--- config.mk ---
export PLATFORM = asap7
export DESIGN_NAME = sd_rx_burst_filler
export DESIGN_NICKNAME = d
export VERILOG_FILES = /design/src/rtl/sd_rx_pkg.sv /design/src/rtl/sd_rx_sync_fifo.sv /design/src/rtl/sd_rx_burst_filler.sv
export SDC_FILE = /design/constraint.sdc
export NUM_CORES = 1
export LEC_CHECK = 0
export BUFFER_PORTS_ARGS = -buffer_cell BUFx2_ASAP7_75t_R
export CORE_ASPECT_RATIO = 1.4
export CORE_MARGIN = 1
export CORE_UTILIZATION = 45
export CORNER = TC
export CTS_CLUSTER_DIAMETER = 5
export DETAILED_ROUTE_END_ITERATION = 10
export MAX_ROUTING_LAYER = M5
export PLACE_DENSITY = 0.62
export SKIP_LAST_GASP = 1
export SLEW_MARGIN = 40
export SYNTH_ARGS = -nofsm -noshare
export SYNTH_HDL_FRONTEND = slang
export SYNTH_SLANG_ARGS = --single-unit
--- constraint.sdc ---
# times in ps, capacitances in fF
create_clock -name clk -period 420 [get_ports clk]
set_input_delay 63 -clock clk [delete_from_list [all_inputs] [get_ports clk]]
set_output_delay 63 -clock clk [all_outputs]
set_load 0.5 [all_outputs]
--- src/rtl/sd_rx_pkg.sv ---
// Shared FSM state type and Wishbone cycle-type constants for the SD receive burst filler.
package sd_rx_pkg;

    typedef enum logic [1:0] {
        IDLE  = 2'd0,
        BURST = 2'd1,
        GAP   = 2'd2
    } state_t;

    localparam logic [2:0] CTI_CLASSIC = 3'b000;
    localparam logic [2:0] CTI_INCR    = 3'b010;
    localparam logic [2:0] CTI_EOB     = 3'b111;
    localparam logic [1:0] BTE_LINEAR  = 2'b00;

endpackage

--- src/rtl/sd_rx_sync_fifo.sv ---
// Single-clock word FIFO with show-ahead head (dout valid whenever level != 0) and a flush input.
module sd_rx_sync_fifo #(
    parameter int DEPTH = 16,
    parameter int WIDTH = 32
) (
    input  logic                     clk,
    input  logic                     rst,
    input  logic                     flush,
    input  logic                     push,
    input  logic                     pop,
    input  logic [WIDTH-1:0]         din,
    output logic [WIDTH-1:0]         dout,
    output logic [$clog2(DEPTH):0]   level,
    output logic                     full,
    output logic                     empty
);

    localparam int            AW       = $clog2(DEPTH);
    localparam logic [AW:0]   LVL_FULL = (AW+1)'(DEPTH);

    logic [WIDTH-1:0] r_mem [DEPTH];
    logic [AW-1:0]    r_wr_ptr;
    logic [AW-1:0]    r_rd_ptr;
    logic [AW:0]      r_level;
    logic             w_push_ok;
    logic             w_pop_ok;

    assign full      = (r_level == LVL_FULL);
    assign empty     = (r_level == '0);
    assign w_push_ok = push & ~full & ~flush;
    assign w_pop_ok  = pop & ~empty & ~flush;

    always_ff @(posedge clk) begin
        if (rst || flush) begin
            r_wr_ptr <= '0;
            r_rd_ptr <= '0;
            r_level  <= '0;
        end else begin
            if (w_push_ok)
                r_wr_ptr <= r_wr_ptr + AW'(1);
            if (w_pop_ok)
                r_rd_ptr <= r_rd_ptr + AW'(1);
            case ({w_push_ok, w_pop_ok})
                2'b10:   r_level <= r_level + (AW+1)'(1);
                2'b01:   r_level <= r_level - (AW+1)'(1);
                default: r_level <= r_level;
            endcase
        end
    end

    always_ff @(posedge clk) begin
        if (w_push_ok)
            r_mem[r_wr_ptr] <= din;
    end

    // Asynchronous read: the bus master presents the head word in the same cycle stb rises.
    assign dout  = r_mem[r_rd_ptr];
    assign level = r_level;

endmodule

--- src/rtl/sd_rx_burst_filler.sv ---
// Packs SD receive data into 32-bit words and writes them out as Wishbone bursts.
// Define SD_RX_BURST_EN for BURST_LEN-beat incrementing bursts; otherwise single-beat classic cycles.
module sd_rx_burst_filler
    import sd_rx_pkg::*;
#(
    parameter int IN_W      = 4,
    parameter int DEPTH     = 16,
    parameter int BURST_LEN = 4
) (
    input  logic                     clk,
    input  logic                     rst,
    input  logic                     en,
    input  logic [31:0]              adr,
    input  logic [IN_W-1:0]          dat_i,
    input  logic                     wr,
    output logic [31:0]              m_wb_adr_o,
    output logic                     m_wb_we_o,
    output logic [31:0]              m_wb_dat_o,
    output logic                     m_wb_cyc_o,
    output logic                     m_wb_stb_o,
    output logic [2:0]               m_wb_cti_o,
    output logic [1:0]               m_wb_bte_o,
    input  logic                     m_wb_ack_i,
    input  logic                     m_wb_err_i,
    output logic                     full,
    output logic                     empty,
    output logic [$clog2(DEPTH):0]   level,
    output logic                     overflow,
    output logic                     bus_err
);

    localparam int LW    = $clog2(DEPTH) + 1;
    localparam int BEATS = 32 / IN_W;
    localparam int CW    = $clog2(BEATS);

    if (!(IN_W == 4 || IN_W == 8) || DEPTH < 4 || BURST_LEN > DEPTH) begin : g_bad_cfg
        $error("sd_rx_burst_filler: illegal IN_W/DEPTH/BURST_LEN combination");
    end

    state_t          r_state;
    state_t          w_state_next;
    logic            r_en_d;
    logic            w_en_rise;
    logic [31:0]     r_shift;
    logic [CW-1:0]   r_nib;
    logic [31:0]     w_shift_next;
    logic            w_word_done;
    logic [31:0]     r_adr;
    logic            r_overflow;
    logic            r_bus_err;
    logic [31:0]     w_fifo_dout;
    logic            w_fifo_full;
    logic            w_fifo_empty;
    logic [LW-1:0]   w_level;
    logic            w_flush;
    logic            w_in_burst;
    logic            w_pop;
    logic            w_start;
    logic            w_last_beat;
    logic [2:0]      w_cti;

    assign w_en_rise    = en & ~r_en_d;
    assign w_flush      = ~en;
    assign w_in_burst   = (r_state == BURST);
    assign w_pop        = w_in_burst & en & m_wb_ack_i & ~m_wb_err_i;
    assign w_shift_next = {r_shift[31-IN_W:0], dat_i};
    assign w_word_done  = en & wr & (r_nib == CW'(BEATS - 1));

    always_ff @(posedge clk) begin
        if (rst)
            r_en_d <= 1'b0;
        else
            r_en_d <= en;
    end

    // MSB-first packer: the first symbol of a word ends up in bits [31 -: IN_W].
    always_ff @(posedge clk) begin
        if (rst || !en) begin
            r_shift <= '0;
            r_nib   <= '0;
        end else if (wr) begin
            r_shift <= w_shift_next;
            r_nib   <= r_nib + CW'(1);
        end
    end

    sd_rx_sync_fifo #(
        .DEPTH (DEPTH),
        .WIDTH (32)
    ) u_fifo (
        .clk   (clk),
        .rst   (rst),
        .flush (w_flush),
        .push  (w_word_done),
        .pop   (w_pop),
        .din   (w_shift_next),
        .dout  (w_fifo_dout),
        .level (w_level),
        .full  (w_fifo_full),
        .empty (w_fifo_empty)
    );

`ifdef SD_RX_BURST_EN
    localparam int BW = (BURST_LEN > 1) ? $clog2(BURST_LEN) : 1;
    logic [BW-1:0] r_beat;

    always_ff @(posedge clk) begin
        if (rst || !w_in_burst)
            r_beat <= '0;
        else if (w_pop)
            r_beat <= r_beat + BW'(1);
    end

    assign w_last_beat = (r_beat == BW'(BURST_LEN - 1));
    assign w_start     = (w_level >= LW'(BURST_LEN));
    assign w_cti       = w_in_burst ? (w_last_beat ? CTI_EOB : CTI_INCR) : CTI_CLASSIC;
`else
    assign w_last_beat = 1'b1;
    assign w_start     = ~w_fifo_empty;
    assign w_cti       = CTI_CLASSIC;
`endif

    always_ff @(posedge clk) begin
        if (rst)
            r_state <= IDLE;
        else
            r_state <= w_state_next;
    end

    // A latched bus error blocks new bursts until en drops, which also clears it.
    always_comb begin
        w_state_next = r_state;
        case (r_state)
            IDLE:    if (!r_bus_err && w_start) w_state_next = BURST;
            BURST:   if (m_wb_err_i || (w_pop && w_last_beat)) w_state_next = GAP;
            GAP:     w_state_next = IDLE;
            default: w_state_next = IDLE;
        endcase
        if (!en)
            w_state_next = IDLE;
    end

    always_ff @(posedge clk) begin
        if (rst)
            r_adr <= '0;
        else if (w_en_rise)
            r_adr <= adr;
        else if (w_pop)
            r_adr <= r_adr + 32'd4;
    end

    always_ff @(posedge clk) begin
        if (rst || !en) begin
            r_overflow <= 1'b0;
            r_bus_err  <= 1'b0;
        end else begin
            if (w_word_done && w_fifo_full)
                r_overflow <= 1'b1;
            if (w_in_burst && m_wb_err_i)
                r_bus_err <= 1'b1;
        end
    end

    assign m_wb_cyc_o = w_in_burst;
    assign m_wb_stb_o = w_in_burst;
    assign m_wb_we_o  = w_in_burst;
    assign m_wb_dat_o = w_in_burst ? w_fifo_dout : 32'd0;
    assign m_wb_adr_o = r_adr;
    assign m_wb_cti_o = w_cti;
    assign m_wb_bte_o = BTE_LINEAR;

    assign full     = w_fifo_full;
    assign empty    = w_fifo_empty;
    assign level    = w_level;
    assign overflow = r_overflow;
    assign bus_err  = r_bus_err;

endmodule
--- asap7_excerpts/config.mk ---
# From asap7/config.mk (excerpt)
# A value set with ?= is a default, which the design's own settings replace.
export DONT_USE_CELLS          = *x1p*_ASAP7* *xp*_ASAP7*
export DONT_USE_CELLS          += SDF* ICG*
export IO_PLACER_H             ?= M4
export IO_PLACER_V             ?= M5
export MIN_ROUTING_LAYER       ?= M2
export MIN_CLK_ROUTING_LAYER   ?= M4
export MAX_ROUTING_LAYER       ?= M7
--- asap7_excerpts/tech.lef ---
# From asap7/lef/asap7_tech_1x_201209.lef (excerpt)
LAYER M1
  TYPE ROUTING ;
  DIRECTION VERTICAL ;
  PITCH 0.036 ;
  WIDTH 0.018 ;
END M1
LAYER M2
  TYPE ROUTING ;
  DIRECTION HORIZONTAL ;
  WIDTH 0.018 ;
  PITCH 0.045 0.036 ;
END M2
LAYER M3
  TYPE ROUTING ;
  DIRECTION VERTICAL ;
  PITCH 0.036 ;
  WIDTH 0.018 ;
END M3
LAYER M4
  TYPE ROUTING ;
  DIRECTION HORIZONTAL ;
  PITCH 0.048 ;
  WIDTH 0.024 ;
END M4
LAYER M5
  TYPE ROUTING ;
  DIRECTION VERTICAL ;
  PITCH 0.048 ;
  WIDTH 0.024 ;
END M5
LAYER M6
  TYPE ROUTING ;
  DIRECTION HORIZONTAL ;
  PITCH 0.064 ;
  WIDTH 0.032 ;
END M6
LAYER M7
  TYPE ROUTING ;
  DIRECTION VERTICAL ;
  PITCH 0.064 ;
  WIDTH 0.032 ;
  TYPE ROUTING ;
  DIRECTION VERTICAL ;
END M7
# From asap7/lef/asap7sc7p5t_28_R_1x_220121a.lef (excerpt)
SITE asap7sc7p5t
  CLASS CORE ;
  SIZE 0.054 BY 0.270 ;
END asap7sc7p5t
--- asap7_excerpts/setRC.tcl ---
# From asap7/setRC.tcl (excerpt)
# Resistance in kohm and capacitance in fF, per um of wire. Final timing uses extracted values instead.
set_layer_rc -layer M2 -resistance 4.62311E-02 -capacitance 1.84542E-01
set_layer_rc -layer M3 -resistance 3.63251E-02 -capacitance 1.53955E-01
set_layer_rc -layer M4 -resistance 2.03083E-02 -capacitance 1.89434E-01
set_layer_rc -layer M5 -resistance 1.93005E-02 -capacitance 1.71593E-01
set_layer_rc -layer M6 -resistance 1.18619E-02 -capacitance 1.76146E-01
set_layer_rc -layer M7 -resistance 1.25311E-02 -capacitance 1.47030E-01
set_wire_rc -signal -resistance 3.23151E-02 -capacitance 1.73323E-01
set_wire_rc -clock -resistance 5.13971E-02 -capacitance 1.44549E-01
--- asap7_excerpts/cells.lib ---
/* Parts of the Liberty data used for synthesis and timing (excerpt, values as in the source).
   Cells: for some kinds of gate, the type with the most instances after synthesis of the first run.
   Some cells of the worst setup path after synthesis of the first run are included. Delay tables
   are given for some arcs of that path, cut to the rows and columns near its slews and loads. Of an
   arc's conditions, only those that set its delay on the path are kept. Units and nominal
   conditions, the same in each file, are given once. Everything else is left out. */
/* asap7/lib/NLDM/asap7sc7p5t_AO_RVT_TT_nldm_211120.lib.gz */
library (asap7sc7p5t_AO_RVT_TT_nldm_211120) {
  delay_model : table_lookup;
  capacitive_load_unit (1,ff);
  leakage_power_unit : "1pW";
  time_unit : "1ps";
  voltage_unit : "1V";
  nom_temperature : 25;
  nom_voltage : 0.7;
  operating_conditions (PVT_0P7V_25C) {
    process : 1;
    temperature : 25;
    voltage : 0.7;
  }
  lu_table_template (delay_template_7x7_x1) {
    variable_1 : input_net_transition;
    variable_2 : total_output_net_capacitance;
  }
  cell (AOI211x1_ASAP7_75t_R) {
    area : 0.17496;
    pin (Y) {
      direction : output;
      function : "(!A1 * !B * !C) + (!A2 * !B * !C)";
      max_capacitance : 46.08;
      timing () {
        related_pin : "C";
        timing_sense : negative_unate;
        timing_type : combinational;
        when : "(!A1 * A2 * !B)";
        cell_fall (delay_template_7x7_x1) {
          index_1 ("10, 20, 40");
          index_2 ("1.44, 2.88");
          values ( \
            "11.7509, 16.6081", \
            "15.1562, 20.1221", \
            "20.148, 26.6093" \
          );
        }
      }
    }
    pin (A1) {
      direction : input;
      capacitance : 0.821352;
      rise_capacitance : 0.813361;
      fall_capacitance : 0.821352;
    }
    pin (A2) {
      direction : input;
      capacitance : 0.905058;
      rise_capacitance : 0.889274;
      fall_capacitance : 0.905058;
    }
    pin (B) {
      direction : input;
      capacitance : 0.880672;
      rise_capacitance : 0.866963;
      fall_capacitance : 0.880672;
    }
    pin (C) {
      direction : input;
      capacitance : 0.96419;
      rise_capacitance : 0.96419;
      fall_capacitance : 0.96351;
    }
  }
}
/* asap7/lib/NLDM/asap7sc7p5t_INVBUF_RVT_TT_nldm_220122.lib.gz */
library (asap7sc7p5t_INVBUF_RVT_TT_nldm_211120) {
  lu_table_template (delay_template_7x7_x1) {
    variable_1 : input_net_transition;
    variable_2 : total_output_net_capacitance;
  }
  cell (BUFx3_ASAP7_75t_R) {
    area : 0.08748;
    pin (Y) {
      direction : output;
      function : "A";
      max_capacitance : 92.16;
      timing () {
        related_pin : "A";
        timing_sense : positive_unate;
        timing_type : combinational;
        cell_fall (delay_template_7x7_x1) {
          index_1 ("5, 10, 20, 40");
          index_2 ("2.88, 5.76, 11.52, 23.04");
          values ( \
            "18.8667, 22.6254, 29.2754, 41.9648", \
            "20.5664, 24.3236, 30.9962, 43.6936", \
            "24.2364, 27.9728, 34.4761, 47.1618", \
            "30.5576, 34.4179, 41.1153, 53.6814" \
          );
        }
      }
    }
    pin (A) {
      direction : input;
      capacitance : 0.62959;
      rise_capacitance : 0.62959;
      fall_capacitance : 0.629566;
    }
  }
  cell (INVx1_ASAP7_75t_R) {
    area : 0.04374;
    pin (Y) {
      direction : output;
      function : "!A";
      max_capacitance : 46.08;
      timing () {
        related_pin : "A";
        timing_sense : negative_unate;
        timing_type : combinational;
        cell_rise (delay_template_7x7_x1) {
          index_1 ("20, 40, 80");
          index_2 ("0.72, 1.44, 2.88");
          values ( \
            "11.5932, 15.2686, 21.1646", \
            "15.6899, 20.6986, 28.2361", \
            "21.0838, 28.1233, 38.7407" \
          );
        }
      }
    }
    pin (A) {
      direction : input;
      capacitance : 0.619928;
      rise_capacitance : 0.619928;
      fall_capacitance : 0.619647;
    }
  }
}
/* asap7/lib/NLDM/asap7sc7p5t_OA_RVT_TT_nldm_211120.lib.gz */
library (asap7sc7p5t_OA_RVT_TT_nldm_211120) {
  cell (OA21x2_ASAP7_75t_R) {
    area : 0.10206;
    leakage_power () {
      value : 177.822;
    }
    pin (Y) {
      direction : output;
      function : "(A1 * B) + (A2 * B)";
      max_capacitance : 92.16;
    }
    pin (A1) {
      direction : input;
      capacitance : 0.554684;
      rise_capacitance : 0.547145;
      fall_capacitance : 0.554684;
    }
    pin (A2) {
      direction : input;
      capacitance : 0.584891;
      rise_capacitance : 0.583924;
      fall_capacitance : 0.584891;
    }
    pin (B) {
      direction : input;
      capacitance : 0.572654;
      rise_capacitance : 0.572654;
      fall_capacitance : 0.565111;
    }
  }
}
/* asap7/lib/NLDM/asap7sc7p5t_SEQ_RVT_TT_nldm_220123.lib */
library (asap7sc7p5t_SEQ_RVT_TT_nldm_220123) {
  lu_table_template (delay_template_7x7) {
    variable_1 : input_net_transition;
    variable_2 : total_output_net_capacitance;
  }
  cell (DFFHQNx1_ASAP7_75t_R) {
    area : 0.2916;
    leakage_power () {
      value : 229.737;
    }
    pin (QN) {
      direction : output;
      function : "IQN";
      max_capacitance : 46.08;
      timing () {
        related_pin : "CLK";
        timing_sense : non_unate;
        timing_type : rising_edge;
        cell_fall (delay_template_7x7) {
          index_1 ("5, 10");
          index_2 ("0.72, 1.44, 2.88");
          values ( \
            "45.3965, 50.6291, 58.9449", \
            "47.1353, 52.3665, 60.6831" \
          );
        }
      }
    }
    pin (CLK) {
      direction : input;
      capacitance : 0.474736;
      rise_capacitance : 0.474467;
      fall_capacitance : 0.474736;
    }
    pin (D) {
      direction : input;
      capacitance : 0.558822;
      rise_capacitance : 0.558822;
      fall_capacitance : 0.555706;
    }
    ff (IQN,IQNN) {
      clocked_on : "CLK";
      next_state : "!D";
    }
  }
}
/* asap7/lib/NLDM/asap7sc7p5t_SIMPLE_RVT_TT_nldm_211120.lib.gz */
library (asap7sc7p5t_SIMPLE_RVT_TT_nldm_211120) {
  lu_table_template (delay_template_7x7_x1) {
    variable_1 : input_net_transition;
    variable_2 : total_output_net_capacitance;
  }
  cell (AND5x1_ASAP7_75t_R) {
    area : 0.11664;
    pin (Y) {
      direction : output;
      function : "(A * B * C * D * E)";
      max_capacitance : 368.64;
      timing () {
        related_pin : "E";
        timing_sense : positive_unate;
        timing_type : combinational;
        cell_fall (delay_template_7x7_x1) {
          index_1 ("10, 20");
          index_2 ("5.76, 11.52");
          values ( \
            "41.3717, 60.2932", \
            "45.1237, 64.0465" \
          );
        }
      }
    }
    pin (A) {
      direction : input;
      capacitance : 0.515454;
      rise_capacitance : 0.513543;
      fall_capacitance : 0.515454;
    }
    pin (B) {
      direction : input;
      capacitance : 0.467662;
      rise_capacitance : 0.467662;
      fall_capacitance : 0.45698;
    }
    pin (C) {
      direction : input;
      capacitance : 0.466734;
      rise_capacitance : 0.466734;
      fall_capacitance : 0.454886;
    }
    pin (D) {
      direction : input;
      capacitance : 0.468173;
      rise_capacitance : 0.468173;
      fall_capacitance : 0.455267;
    }
    pin (E) {
      direction : input;
      capacitance : 0.505024;
      rise_capacitance : 0.505024;
      fall_capacitance : 0.491115;
    }
  }
  cell (FAx1_ASAP7_75t_R) {
    area : 0.20412;
    pin (CON) {
      direction : output;
      function : "(!A * !B) + (!A * !CI) + (!B * !CI)";
      max_capacitance : 46.08;
      timing () {
        related_pin : "CI";
        timing_sense : negative_unate;
        timing_type : combinational;
        when : "(A * !B)";
        cell_fall (delay_template_7x7_x1) {
          index_1 ("20, 40, 80");
          index_2 ("0.72, 1.44");
          values ( \
            "18.8853, 23.1991", \
            "24.4416, 29.6789", \
            "31.9266, 38.7484" \
          );
        }
      }
    }
    pin (SN) {
      direction : output;
      function : "(A * B * !CI) + (A * !B * CI) + (!A * B * CI) + (!A * !B * !CI)";
      max_capacitance : 46.08;
    }
    pin (A) {
      direction : input;
      capacitance : 1.82696;
      rise_capacitance : 1.82329;
      fall_capacitance : 1.82696;
    }
    pin (B) {
      direction : input;
      capacitance : 1.99671;
      rise_capacitance : 1.99586;
      fall_capacitance : 1.99671;
    }
    pin (CI) {
      direction : input;
      capacitance : 1.49446;
      rise_capacitance : 1.4923;
      fall_capacitance : 1.49446;
    }
  }
  cell (NAND2x1_ASAP7_75t_R) {
    area : 0.08748;
    leakage_power () {
      value : 91.2355;
    }
    pin (Y) {
      direction : output;
      function : "(!A) + (!B)";
      max_capacitance : 46.08;
    }
    pin (A) {
      direction : input;
      capacitance : 0.990183;
      rise_capacitance : 0.990183;
      fall_capacitance : 0.953971;
    }
    pin (B) {
      direction : input;
      capacitance : 0.990331;
      rise_capacitance : 0.988843;
      fall_capacitance : 0.990331;
    }
  }
  cell (OR5x1_ASAP7_75t_R) {
    area : 0.11664;
    pin (Y) {
      direction : output;
      function : "(A) + (B) + (C) + (D) + (E)";
      max_capacitance : 46.08;
      timing () {
        related_pin : "D";
        timing_sense : positive_unate;
        timing_type : combinational;
        cell_fall (delay_template_7x7_x1) {
          index_1 ("10, 20");
          index_2 ("0.72, 1.44, 2.88");
          values ( \
            "45.8259, 50.3696, 57.6235", \
            "47.8468, 52.3726, 59.6515" \
          );
        }
      }
    }
    pin (A) {
      direction : input;
      capacitance : 0.516661;
      rise_capacitance : 0.516661;
      fall_capacitance : 0.515297;
    }
    pin (B) {
      direction : input;
      capacitance : 0.469667;
      rise_capacitance : 0.458156;
      fall_capacitance : 0.469667;
    }
    pin (C) {
      direction : input;
      capacitance : 0.468006;
      rise_capacitance : 0.456165;
      fall_capacitance : 0.468006;
    }
    pin (D) {
      direction : input;
      capacitance : 0.468636;
      rise_capacitance : 0.457041;
      fall_capacitance : 0.468636;
    }
    pin (E) {
      direction : input;
      capacitance : 0.505944;
      rise_capacitance : 0.493509;
      fall_capacitance : 0.505944;
    }
  }
}
Word level (Yosys, flattened, before mapping)
Memory sizes are Yosys's and may differ from the RTL's. A register that Yosys moved wholly into a read port is not among the register bits. Cells that the tools add are included.

Register bits after elaboration: 81. Bits in writable memories: 512. Bits of input ports: 42. Memories: 1.

Memories: u_fifo.r_mem (words 16, width 32, rd ports 1, clocked after Yosys merged registers in 1, wr ports 1, RTL line sd_rx_sync_fifo.sv:21) `logic [WIDTH-1:0] r_mem [DEPTH];`.

Add/subtract/negate cells: 6. Equal/unequal tests: 7. Muxes and demuxes: 11. Bitwise logic cells: 15. Reductions and logical operators: 14.

Operators with widths (number): 32-bit 2-to-1 mux (3); 32-bit by 3-bit adder with 32-bit output (second input constant) (1); 1-bit AND (10); 5-bit case mux with 2 select lines (1); 4-bit by 1-bit adder with 4-bit output (second input constant) (2); 4-bit 2-to-1 mux (2); 5-bit by 1-bit adder with 5-bit output (second input constant) (1); 5-bit == test (second input constant) (1); 5-bit logical NOT (1); 1-bit NOT (5); 5-bit by 1-bit subtractor with 5-bit output (second input constant) (1); 2-bit by 1-bit == test with 1-bit output (second input constant) (2); 2-bit 2-to-1 mux (2); 2-bit case mux with 2 select lines (1); 2-bit nonzero test (2); 3-bit by 1-bit adder with 3-bit output (second input constant) (1); 3-bit == test (second input constant) (1); 1-bit logical AND (3); 1-bit logical OR (3); 2-bit == test (second input constant) (1); 1-bit logical NOT (2); 2-bit logical NOT (1); 1-bit 2-to-1 mux (2); 2-bit by 1-bit != test with 1-bit output (second input constant) (1); 3 further kinds (3).

Logic depth before layout (Yosys ltp)
Gate-level depths: netlist of the first run.

Depth in word-level cells: 8. Depth in mapped cells: 12. Depth with buffers taken out: 10.

Modules after synthesis
From an unflattened synthesis of the first run, not the netlist that was laid out.

Cell total of the unflattened synthesis: 3373. Area total of the unflattened synthesis: 423.709 um^2.

Modules (own cells, without submodules): sd_rx_sync_fifo (times used 1, cells each 2888, area each 366.804 um^2); sd_rx_burst_filler (times used 1, cells each 485, area each 56.906 um^2).

Worst setup path after synthesis of the first run
OpenSTA, ideal clock, no wires.

Path kind: flip-flop to flip-flop. Start point: register u_fifo.r_level[3], in the netlist u_fifo.level[3]. End point: register u_fifo.r_level[3], in the netlist u_fifo.level[3]. Setup time: 21.0 ps. Arrival time: 382.6 ps. Required time: 399.0 ps. Path slack: 16.3 ps. Stages on the path, launching flop included: 13. Path buffers: 2. Cell sequence: DFFHQNx1 BUFx3 AND5x1 OR5x1 BUFx3 AOI21x1 FAx1 INVx1 FAx1 INVx1 AOI211x1 OR3x1 AOI21x1.

Longest elaborated chain between the ends: 6. Elaborated cells on any way between the ends: 14. Classes of those cells: add/sub: 2; eq/ne: 3; mux: 1; bitwise: 6; reduce/logical: 2.

Ends and longest elaborated chain: start: declaration (RTL line sd_rx_sync_fifo.sv:24) `logic [AW:0] r_level;`; start signal: assignment (RTL line sd_rx_sync_fifo.sv:44) `2'b10: r_level <= r_level + (AW+1)'(1);`; start signal: assignment (RTL line sd_rx_sync_fifo.sv:45) `2'b01: r_level <= r_level - (AW+1)'(1);`; start signal: assignment (RTL line sd_rx_sync_fifo.sv:46) `default: r_level <= r_level;`; 5-bit logical NOT (*) (RTL line sd_rx_sync_fifo.sv:29) `assign empty = (r_level == '0);`; net empty (RTL line sd_rx_burst_filler.sv:26) `output logic empty,`; 1-bit NOT (*) (RTL line sd_rx_sync_fifo.sv:31) `assign w_pop_ok = pop & ~empty & ~flush;`; 1-bit AND (*) (2 in series) (RTL line sd_rx_sync_fifo.sv:31); 2-bit by 1-bit == test with 1-bit output or 2-bit == test (tied branches) (RTL line sd_rx_sync_fifo.sv:43) `case ({w_push_ok, w_pop_ok})`; 5-bit case mux with 2 select lines or 2-bit nonzero test (tied branches).

Mark *: on every way through the listed nets, which the timed path passes. The rest lies on a longest branch. A chain may end at the register's enable or synchronous reset.

The excerpt's cells in the synthesized netlist of the first run
Instances and area: DFFHQNx1 (number 597, total area 174.085 um^2); NAND2x1 (number 521, total area 45.577 um^2); OA21x2 (number 369, total area 37.660 um^2); INVx1 (number 302, total area 13.209 um^2); BUFx3 (number 39, total area 3.412 um^2); OR5x1 (number 25, total area 2.916 um^2); AND5x1 (number 18, total area 2.100 um^2); AOI211x1 (number 4, total area 0.700 um^2); FAx1 (number 2, total area 0.408 um^2); other types (27) (number 1437, total area 140.362 um^2); total (number 3314, total area 420.429 um^2).

Worst setup path after synthesis of the first run, arc by arc
OpenSTA, ideal clock, no wires.

Path kind: flip-flop to flip-flop. Launch clock arrival: 0.0 ps.

Arc by arc: DFFHQNx1 (pins CLK->QN, edge in and out rise->fall, input transition 0.0 ps, fanout 1, load 0.63 fF, cell delay 43.0 ps); BUFx3 (pins A->Y, edge in and out fall->fall, input transition 18.0 ps, fanout 7, load 5.06 fF, cell delay 26.3 ps); AND5x1 (pins E->Y, edge in and out fall->fall, input transition 16.0 ps, fanout 3, load 1.59 fF, cell delay 29.9 ps); OR5x1 (pins D->Y, edge in and out fall->fall, input transition 15.0 ps, fanout 1, load 0.63 fF, cell delay 46.3 ps); BUFx3 (pins A->Y, edge in and out fall->fall, input transition 15.5 ps, fanout 9, load 6.58 fF, cell delay 27.3 ps); AOI21x1 (pins B->Y, edge in and out fall->rise, input transition 19.3 ps, fanout 9, load 8.56 fF, cell delay 45.5 ps); FAx1 (pins CI->CON, edge in and out rise->fall, input transition 79.8 ps, fanout 2, load 1.16 fF, cell delay 36.0 ps); INVx1 (pins A->Y, edge in and out fall->rise, input transition 43.2 ps, fanout 2, load 2.01 fF, cell delay 24.3 ps); FAx1 (pins CI->CON, edge in and out rise->fall, input transition 28.4 ps, fanout 1, load 0.62 fF, cell delay 20.6 ps); INVx1 (pins A->Y, edge in and out fall->rise, input transition 36.1 ps, fanout 2, load 1.56 fF, cell delay 20.2 ps); AOI211x1 (pins C->Y, edge in and out rise->fall, input transition 23.3 ps, fanout 2, load 1.51 fF, cell delay 16.2 ps); OR3x1 (pins C->Y, edge in and out fall->fall, input transition 33.5 ps, fanout 1, load 1.11 fF, cell delay 35.6 ps); AOI21x1 (pins A1->Y, edge in and out fall->rise, input transition 14.9 ps, fanout 1, load 0.56 fF, cell delay 11.3 ps).

Arrival time: 382.6 ps. Required time: 399.0 ps. Path slack: 16.3 ps.

==> summary.txt, run 1 <==
Finish
  • Final std cells w/o fill: roughly 3800
  • Nets: 3485
  • Synth-to-Final Area Change: 15.3%
  • Final Util: 52.4%
  • Inserted Diodes: 0
  • Share of cells above drive strength 1: 43.2%

Run
  • Max-cap viol count: 0

Placement
  • RePlAce Congestion: approximately 0.61
  • Place WS: 34.5 ps
  • Number of port buffers: 117
  • Placed cell count: 3581
  • HPWL Detailed: 6540 um

Drt
  • Vias: about 31000
  • M2 wire length: 4120 um
  • Drt first-iter violations: 727
  • Avg WL per Cell: 2.95 um
  • M3 Wirelength: 5770 um
  • 1st-pass router iterations: 5
  • Antenna-violating nets left: 0
  • Routed wl M4: 1230 um
  • Detailed-route wire length: 11300 um
  • DRC: 0
  • Vias/cell: 8.04

Synthesis
  • Post-synthesis compound-gate area fraction: between 20% and 30%
  • Post-Syn Area: 420 um2
  • Combinational family with the most area after synthesis: compound AO/OA/AOI/OAI gates
  • Avg Cell Area, Syn: 0.127 um2
  • Synthesized-area fraction occupied by adder cells: less than 1%
  • Simple-gate portion of the synthesized area: a little under a quarter
  • Sequential-to-total area share from yosys stat: 41.4%
  • XOR/XNOR Fraction of Synth Area: 0.267%
  • Number of synthesized register bits: 597
  • Syn Inst Count: 3314
  • Syn. warnings: 1
  • Netlist cell types: 36

Critical path
  • Critical Path AT: 425 ps
  • Crit-path max FO: 13
  • Critical Path Start Type: register
  • WP data required: between 300 and 400 ps
  • Crit path kind: register to output port
  • Crit. End Element: output port

Power and ir drop
  • Peak VDD IR: 4.55 mV
  • Leak: 0.561 uW
  • Tot Pwr: 4390 uW
  • Pwr/cell area: 9060 mW/mm2

Min path
  • Hold Path Class: input port to register

Timing
  • Final period utilization: 116%
  • Fin Clk Skew: 13.5 ps
  • Final min period: 488 ps
  • Worst slew pin tran: 184 ps
  • FMAX: 2050 MHz
  • Pins Over Slew Limit: 0
  • Unrepaired setup endpoints after global routing: true
  • Final Hold Fails: 0
  • Finish-stage setup viols: 32
  • PnR worst setup slack: -68.2 ps
  • Max_slew headroom: between 40% and 50%

Floorplan
  • Core Region: 925 um2
  • Die area: 0.00106 mm2
  • Vert. Die Dim: ~38 um
  • # IOs: 123
  • Initial core utilization: 45.5%
  • Core Rows: 133
  • Die span in x: between 20 and 30 um

Status
  • Outcome: finished, violations left
  • Failing checks: setup timing

Global routing
  • Gr usage total: 16.3%
  • GR Overflow Total: 0
  • First-pass GRT wire length: about 16000 um
  • Vias in the first global route: 27300
  • Largest net degree at the start of global routing: 51

Clock network
  • CTS tree: built
  • Deepest clock path buffer count: 3
  • Worst skew pair latency: 107 ps
  • Num Clock Sinks: 597
  • Reg clk slew, reported paths: 12 ps
  • H-tree depth: 3
  • Num CTS Buffers: 78
  • Clk root buf: BUFx8
[path summary, 6_finish.rpt]
kind	start	end	slack, ps	cells past startpoint
max	register	m_wb_dat_o[9]	-68	9
min	dat_i[0]	u_fifo.r_mem[3][0]	8	2
max reg2reg	u_fifo.level[3]	u_fifo.r_mem[12][25]	26	8
min reg2reg	u_fifo.r_mem[2][20]	u_fifo.r_mem[2][20]	52	1
[worst max-delay path, stage by stage (launching register included)]
cell and delay (ps):
DFFHQNx3 67, BUFx6f 26, BUFx12f 20, BUFx16f 30, NAND2x1 11, OA211x2 38
OR3x1 29, OA211x2 36, OA21x2 25, BUFx2 19
[registers in the layout (all words and copies together) (netlist names), 2 cells and up, named ones only]
name,count
u_fifo.r_mem,512
r_shift,28
u_fifo.r_wr_ptr,4
u_fifo.level,5
m_wb_adr_o,32
u_fifo.r_rd_ptr,4
r_nib,3
r_state,2
[cell families (layout without fill, tap and decap cells)]
logic type	Yosys count	after routing
AO/OA/AOI/OAI	986	986
XOR/XNOR	7	7
other	1	5
flip-flops	597	597
AND/OR/NAND/NOR	1110	1110
adder cells (fa/ha/maj)	2	2
buffers and inverters	611	796
[cells in the mapped netlist]
| library cell | count | share of area, % |
|---|---|---|
| OR4x1 | 22 | 0.53 |
| NOR2x1 | 14 | 0.29 |
| INVx3 | 1 | 0.017 |
| FAx1 | 2 | 0.097 |
| AOI211x1 | 4 | 0.17 |
| DFFHQNx1 | 597 | 41 |
| XOR2x2 | 2 | 0.076 |
| AO221x1 | 3 | 0.10 |
| OR3x1 | 125 | 2.6 |
| AO32x1 | 6 | 0.17 |
| NOR2x2 | 4 | 0.14 |
| AO21x1 | 53 | 1.1 |
| OAI21x1 | 43 | 1.2 |
| AOI22x1 | 2 | 0.069 |
| OR5x1 | 25 | 0.69 |
| OA22x2 | 1 | 0.035 |
| AND5x1 | 18 | 0.50 |
| NAND2x1 | 521 | 11 |
| BUFx2 | 258 | 4.5 |
| AND3x1 | 54 | 1.1 |
| BUFx3 | 39 | 0.81 |
| BUFx4f | 1 | 0.028 |
| AND2x2 | 242 | 5.0 |
| NAND3x1 | 1 | 0.038 |
| OA21x2 | 369 | 9.0 |
| INVx1 | 302 | 3.1 |
| AOI21x1 | 201 | 5.6 |
| BUFx6f | 9 | 0.31 |
| INVx2 | 1 | 0.014 |
| NOR3x1 | 2 | 0.076 |
| AND4x1 | 7 | 0.17 |
| OA211x2 | 304 | 8.4 |
| OR2x2 | 74 | 1.5 |
| XNOR2x2 | 5 | 0.19 |
| NAND2x2 | 1 | 0.035 |
| TIELOx1 | 1 | 0.010 |
[through the flow]
stage | hold slack (ps) | cell area, um2 | setup TNS [ps]
6_report | 8.43 | 485 | -1891
3_3_place_gp | 51.8 | 428 | 0
2_1_floorplan | 50.7 | 421 | 0
3_5_place_dp | 52.3 | 429 | 0
4_1_cts | 0.225 | 482 | -1975
5_1_grt | 1.15 | 485 | -2324
[metal layers]
metal	vias up	track usage, %	share of wire, %
M4	170	2.60	11
M7	-	-	0
M2	17300	28.9	36
M1	11300	-	-
M6	0	-	0
M5	0	1.90	1.7
M3	2012	27.0	51
[cells in the final DEF, fill, tap and decap left out, drive strengths merged, types with 22 or more instances in the layout]
cell type  netlist  final
AOI21          201    201
NAND2          522    522
AND2           242    242
OR5             25     25
OR4             22     22
OR3            125    125
OA211          304    304
DFFHQN         597    597
BUF            307    457
AO21            53     53
AND3            54     54
OAI21           43     43
OR2             74     74
OA21           369    369
INV            304    327
[cell type report]
type	instances	area, um2
repair inverters	1	0.0875
tie cells	5	0.219
clock inverters	34	6.69
flip-flops and latches	597	174
multi-input cells	2105	210
clock buffers	108	30.1
inverters	304	13.4
repair buffers	349	40.3
fillers	4516	440
well taps	333	9.71
[where the power goes]
part / internal [uW] / leakage (uW) / switching [uW]
registers: 1730 / 0.131 / 35.6
clock network: 1570 / 0.0528 / 899
logic: 94.1 / 0.377 / 69.8
total: 3390 / 0.561 / 1000
[timing repair]
item | in CTS | in global routing
hold buffers | 41 | 0
gates resized for setup | 128 | 23
pin swaps | 30 | 17
setup buffers | 22 | 8
gates cloned | 29 | 5
endpoints found under the setup margin | 32 | 33
endpoints found under the hold margin | 30 | 0
Power figures use the tool's default switching activity.
==> inputs of run 2 (changes only) <==
--- a/config.mk
+++ b/config.mk
@@ -6,7 +6,7 @@
 export NUM_CORES = 1
 export LEC_CHECK = 0
 export BUFFER_PORTS_ARGS = -buffer_cell BUFx2_ASAP7_75t_R
-export CORE_ASPECT_RATIO = 1.4
+export CORE_ASPECT_RATIO = 0.8
 export CORE_MARGIN = 1
 export CORE_UTILIZATION = 45
 export CORNER = TC
==> summary.txt, run 2 (synthesis results as in run 1) <==
Power and ir drop
  • Pwr/cell area: just over 9000 mW/mm2
  • Sequential power share: 40.3%
  • Internal power component: roughly 3400 uW
  • Comb pwr share: 3.7%
  • Part of the power in the clock network: between 50% and 60%
  • Switch share: ~23%
  • Tot Pwr: 4370 uW
  • Leak: 0.530 uW
  • Peak VDD IR: 3.89 mV
  • Switching pwr: 997 uW

Global routing
  • Gr usage total: between 15 and 20%
  • Vias in the first global route: 27200
  • First-pass GRT wire length: 15600 um
  • Largest net degree at the start of global routing: 61
  • GR Overflow Total: 0

Floorplan
  • Initial core utilization: 45.6%
  • Core Rows: 100
  • Die area: 0.00106 mm2
  • # IOs: 123
  • Vert. Die Dim: approximately 29 um
  • Core Region: 921 um2
  • Die span in x: between 30 and 40 um

Critical path
  • Crit. End Element: output port
  • Critical Path AT: 416 ps
  • R2R depth: 7
  • Worst reg-to-reg setup slack: 37 ps
  • FF-to-FF End: u_fifo.r_mem[11][19]
  • WP data required: 357 ps
  • Crit path kind: register to output port
  • Crit-path max FO: 23
  • RR Startpoint: u_fifo.level[3]
  • Critical Path Start Type: register

Clock network
  • Worst skew pair latency: 104 ps
  • Reg clk slew, reported paths: 12 ps
  • CTS tree: built
  • Num CTS Buffers: 77
  • Clk root buf: BUFx8
  • Num Clock Sinks: 597
  • Deepest clock path buffer count: 3
  • H-tree depth: 3

Drt
  • Avg WL per Cell: 2.88 um
  • 1st-pass router iterations: 4
  • Vias: 30200
  • Detailed-route wire length: 10600 um
  • Antenna-violating nets left: 0
  • Drt first-iter violations: 637
  • Vias/cell: 8.19
  • DRC: 0

Timing
  • FMAX: 2090 MHz
  • Hold slack: slightly above 9 ps
  • Pins Over Slew Limit: 0
  • Final min period: about 480 ps
  • Finish-stage setup viols: 32
  • Max_slew headroom: 41.8%
  • Unrepaired setup endpoints after global routing: true
  • Final period utilization: 114%
  • Worst slew pin tran: 186 ps
  • Final Hold Fails: 0
  • Fin Clk Skew: 11.7 ps
  • PnR worst setup slack: -58.5 ps

Finish
  • Inserted Diodes: 0
  • Max FFs per register: a little over 500
  • Post-route cell area: 473 um2
  • Most frequent cells in the layout: 593 x DFFHQNx1, 520 x NAND2x1, 369 x OA21x2
  • Nets: 3427
  • Most flops, register: u_fifo.r_mem
  • Synth-to-Final Area Change: 12.4%
  • Share of cells above drive strength 1: 41.9%
  • Commonest non-fill, non-tap cell in the layout: DFFHQNx1

Min path
  • Hold Crit Depth: 3
  • Hold Crit Start: adr[26]
  • Worst Hold End: m_wb_adr_o[26]
  • Hold Path Class: input port to register

Placement
  • Place WS: between 30 and 40 ps
  • HPWL Detailed: 6440 um
  • Number of port buffers: ~120
  • RePlAce Congestion: 0.598
  • Dpl cell area: 426 um2

Run
  • Max-cap viol count: 0

Status
  • Outcome: finished, violations left
  • Failing checks: setup timing
## run 2: cell types whose count changed in the layout (fill, tap and decap cells not counted), sizes merged
cell / change
CKINVDC: +5
INV: -5
BUF: -59
## run 2: metrics by stage
step / utilization [%] / setup TNS, ps / std cells
finish: 51.3 / -1586 / 3695
global route: 51.3 / -2026 / 3695
CTS: 51.0 / -1690 / 3681
detailed placement: 46.2 / 0 / 3492
global placement: 46.1 / 0 / 3481
floorplan: - / 0 / 3318
## run 2: how the worst max path moves through the flow
stage	slack (ps)	to	depth (start not counted)	start
global route	-72	m_wb_dat_o[4]	8	register
detailed placement	32	u_fifo.r_mem[6][18]	8	en
CTS	-58	m_wb_dat_o[4]	8	register
global placement	30	u_fifo.r_mem[4][18]	8	en
floorplan	16	u_fifo.level[3]	12	u_fifo.level[3]
finish	-59	m_wb_dat_o[4]	7	register
## run 2: layout make-up
type	instances	area [um2]
fill	4532	449
multi-input combinational	2105	209
sequential	597	174
timing repair buffer	293	30.7
clock buffer	105	29.7
inverter	304	13.4
clock inverter	35	7.63
tap	251	7.32
tie	5	0.219
## run 2: critical path, cell delays in order, from the launching register on
cell and delay (ps):
DFFHQNx3 83, BUFx12f 31, BUFx16f 28, OA211x2 41
OR3x1 29, OA211x2 38, OA21x2 26, BUFx2 19
## run 2: layer usage
layer / track usage, % / vias to the layer above / wire length, um
M7: - / - / 0
M6: - / 0 / 0
M5: 1.95 / 0 / 246
M4: 2.63 / 229 / 1130
M3: 22.6 / 1910 / 4900
M2: 29.9 / 16900 / 4350
M1: - / 11200 / -
## run 2: power by group through the flow
stage / Combinational, uW / Clock, uW / Sequential [uW]
6_report: 163 / 2440 / 1760
4_1_cts: 161 / 2450 / 1760
2_1_floorplan: 138 / 0 / 1790
5_1_grt: 171 / 2520 / 1760
3_3_place_gp: 148 / 0 / 1810
3_5_place_dp: 155 / 0 / 1800
## run 2: timing repair
action | CTS | global route
endpoints found under the setup margin | 32 | 32
hold buffers | 33 | 1
gates resized for setup | 65 | 8
setup buffers | 8 | 4
gates cloned | 8 | 5
endpoints found under the hold margin | 23 | 1
pin swaps | 3 | 4
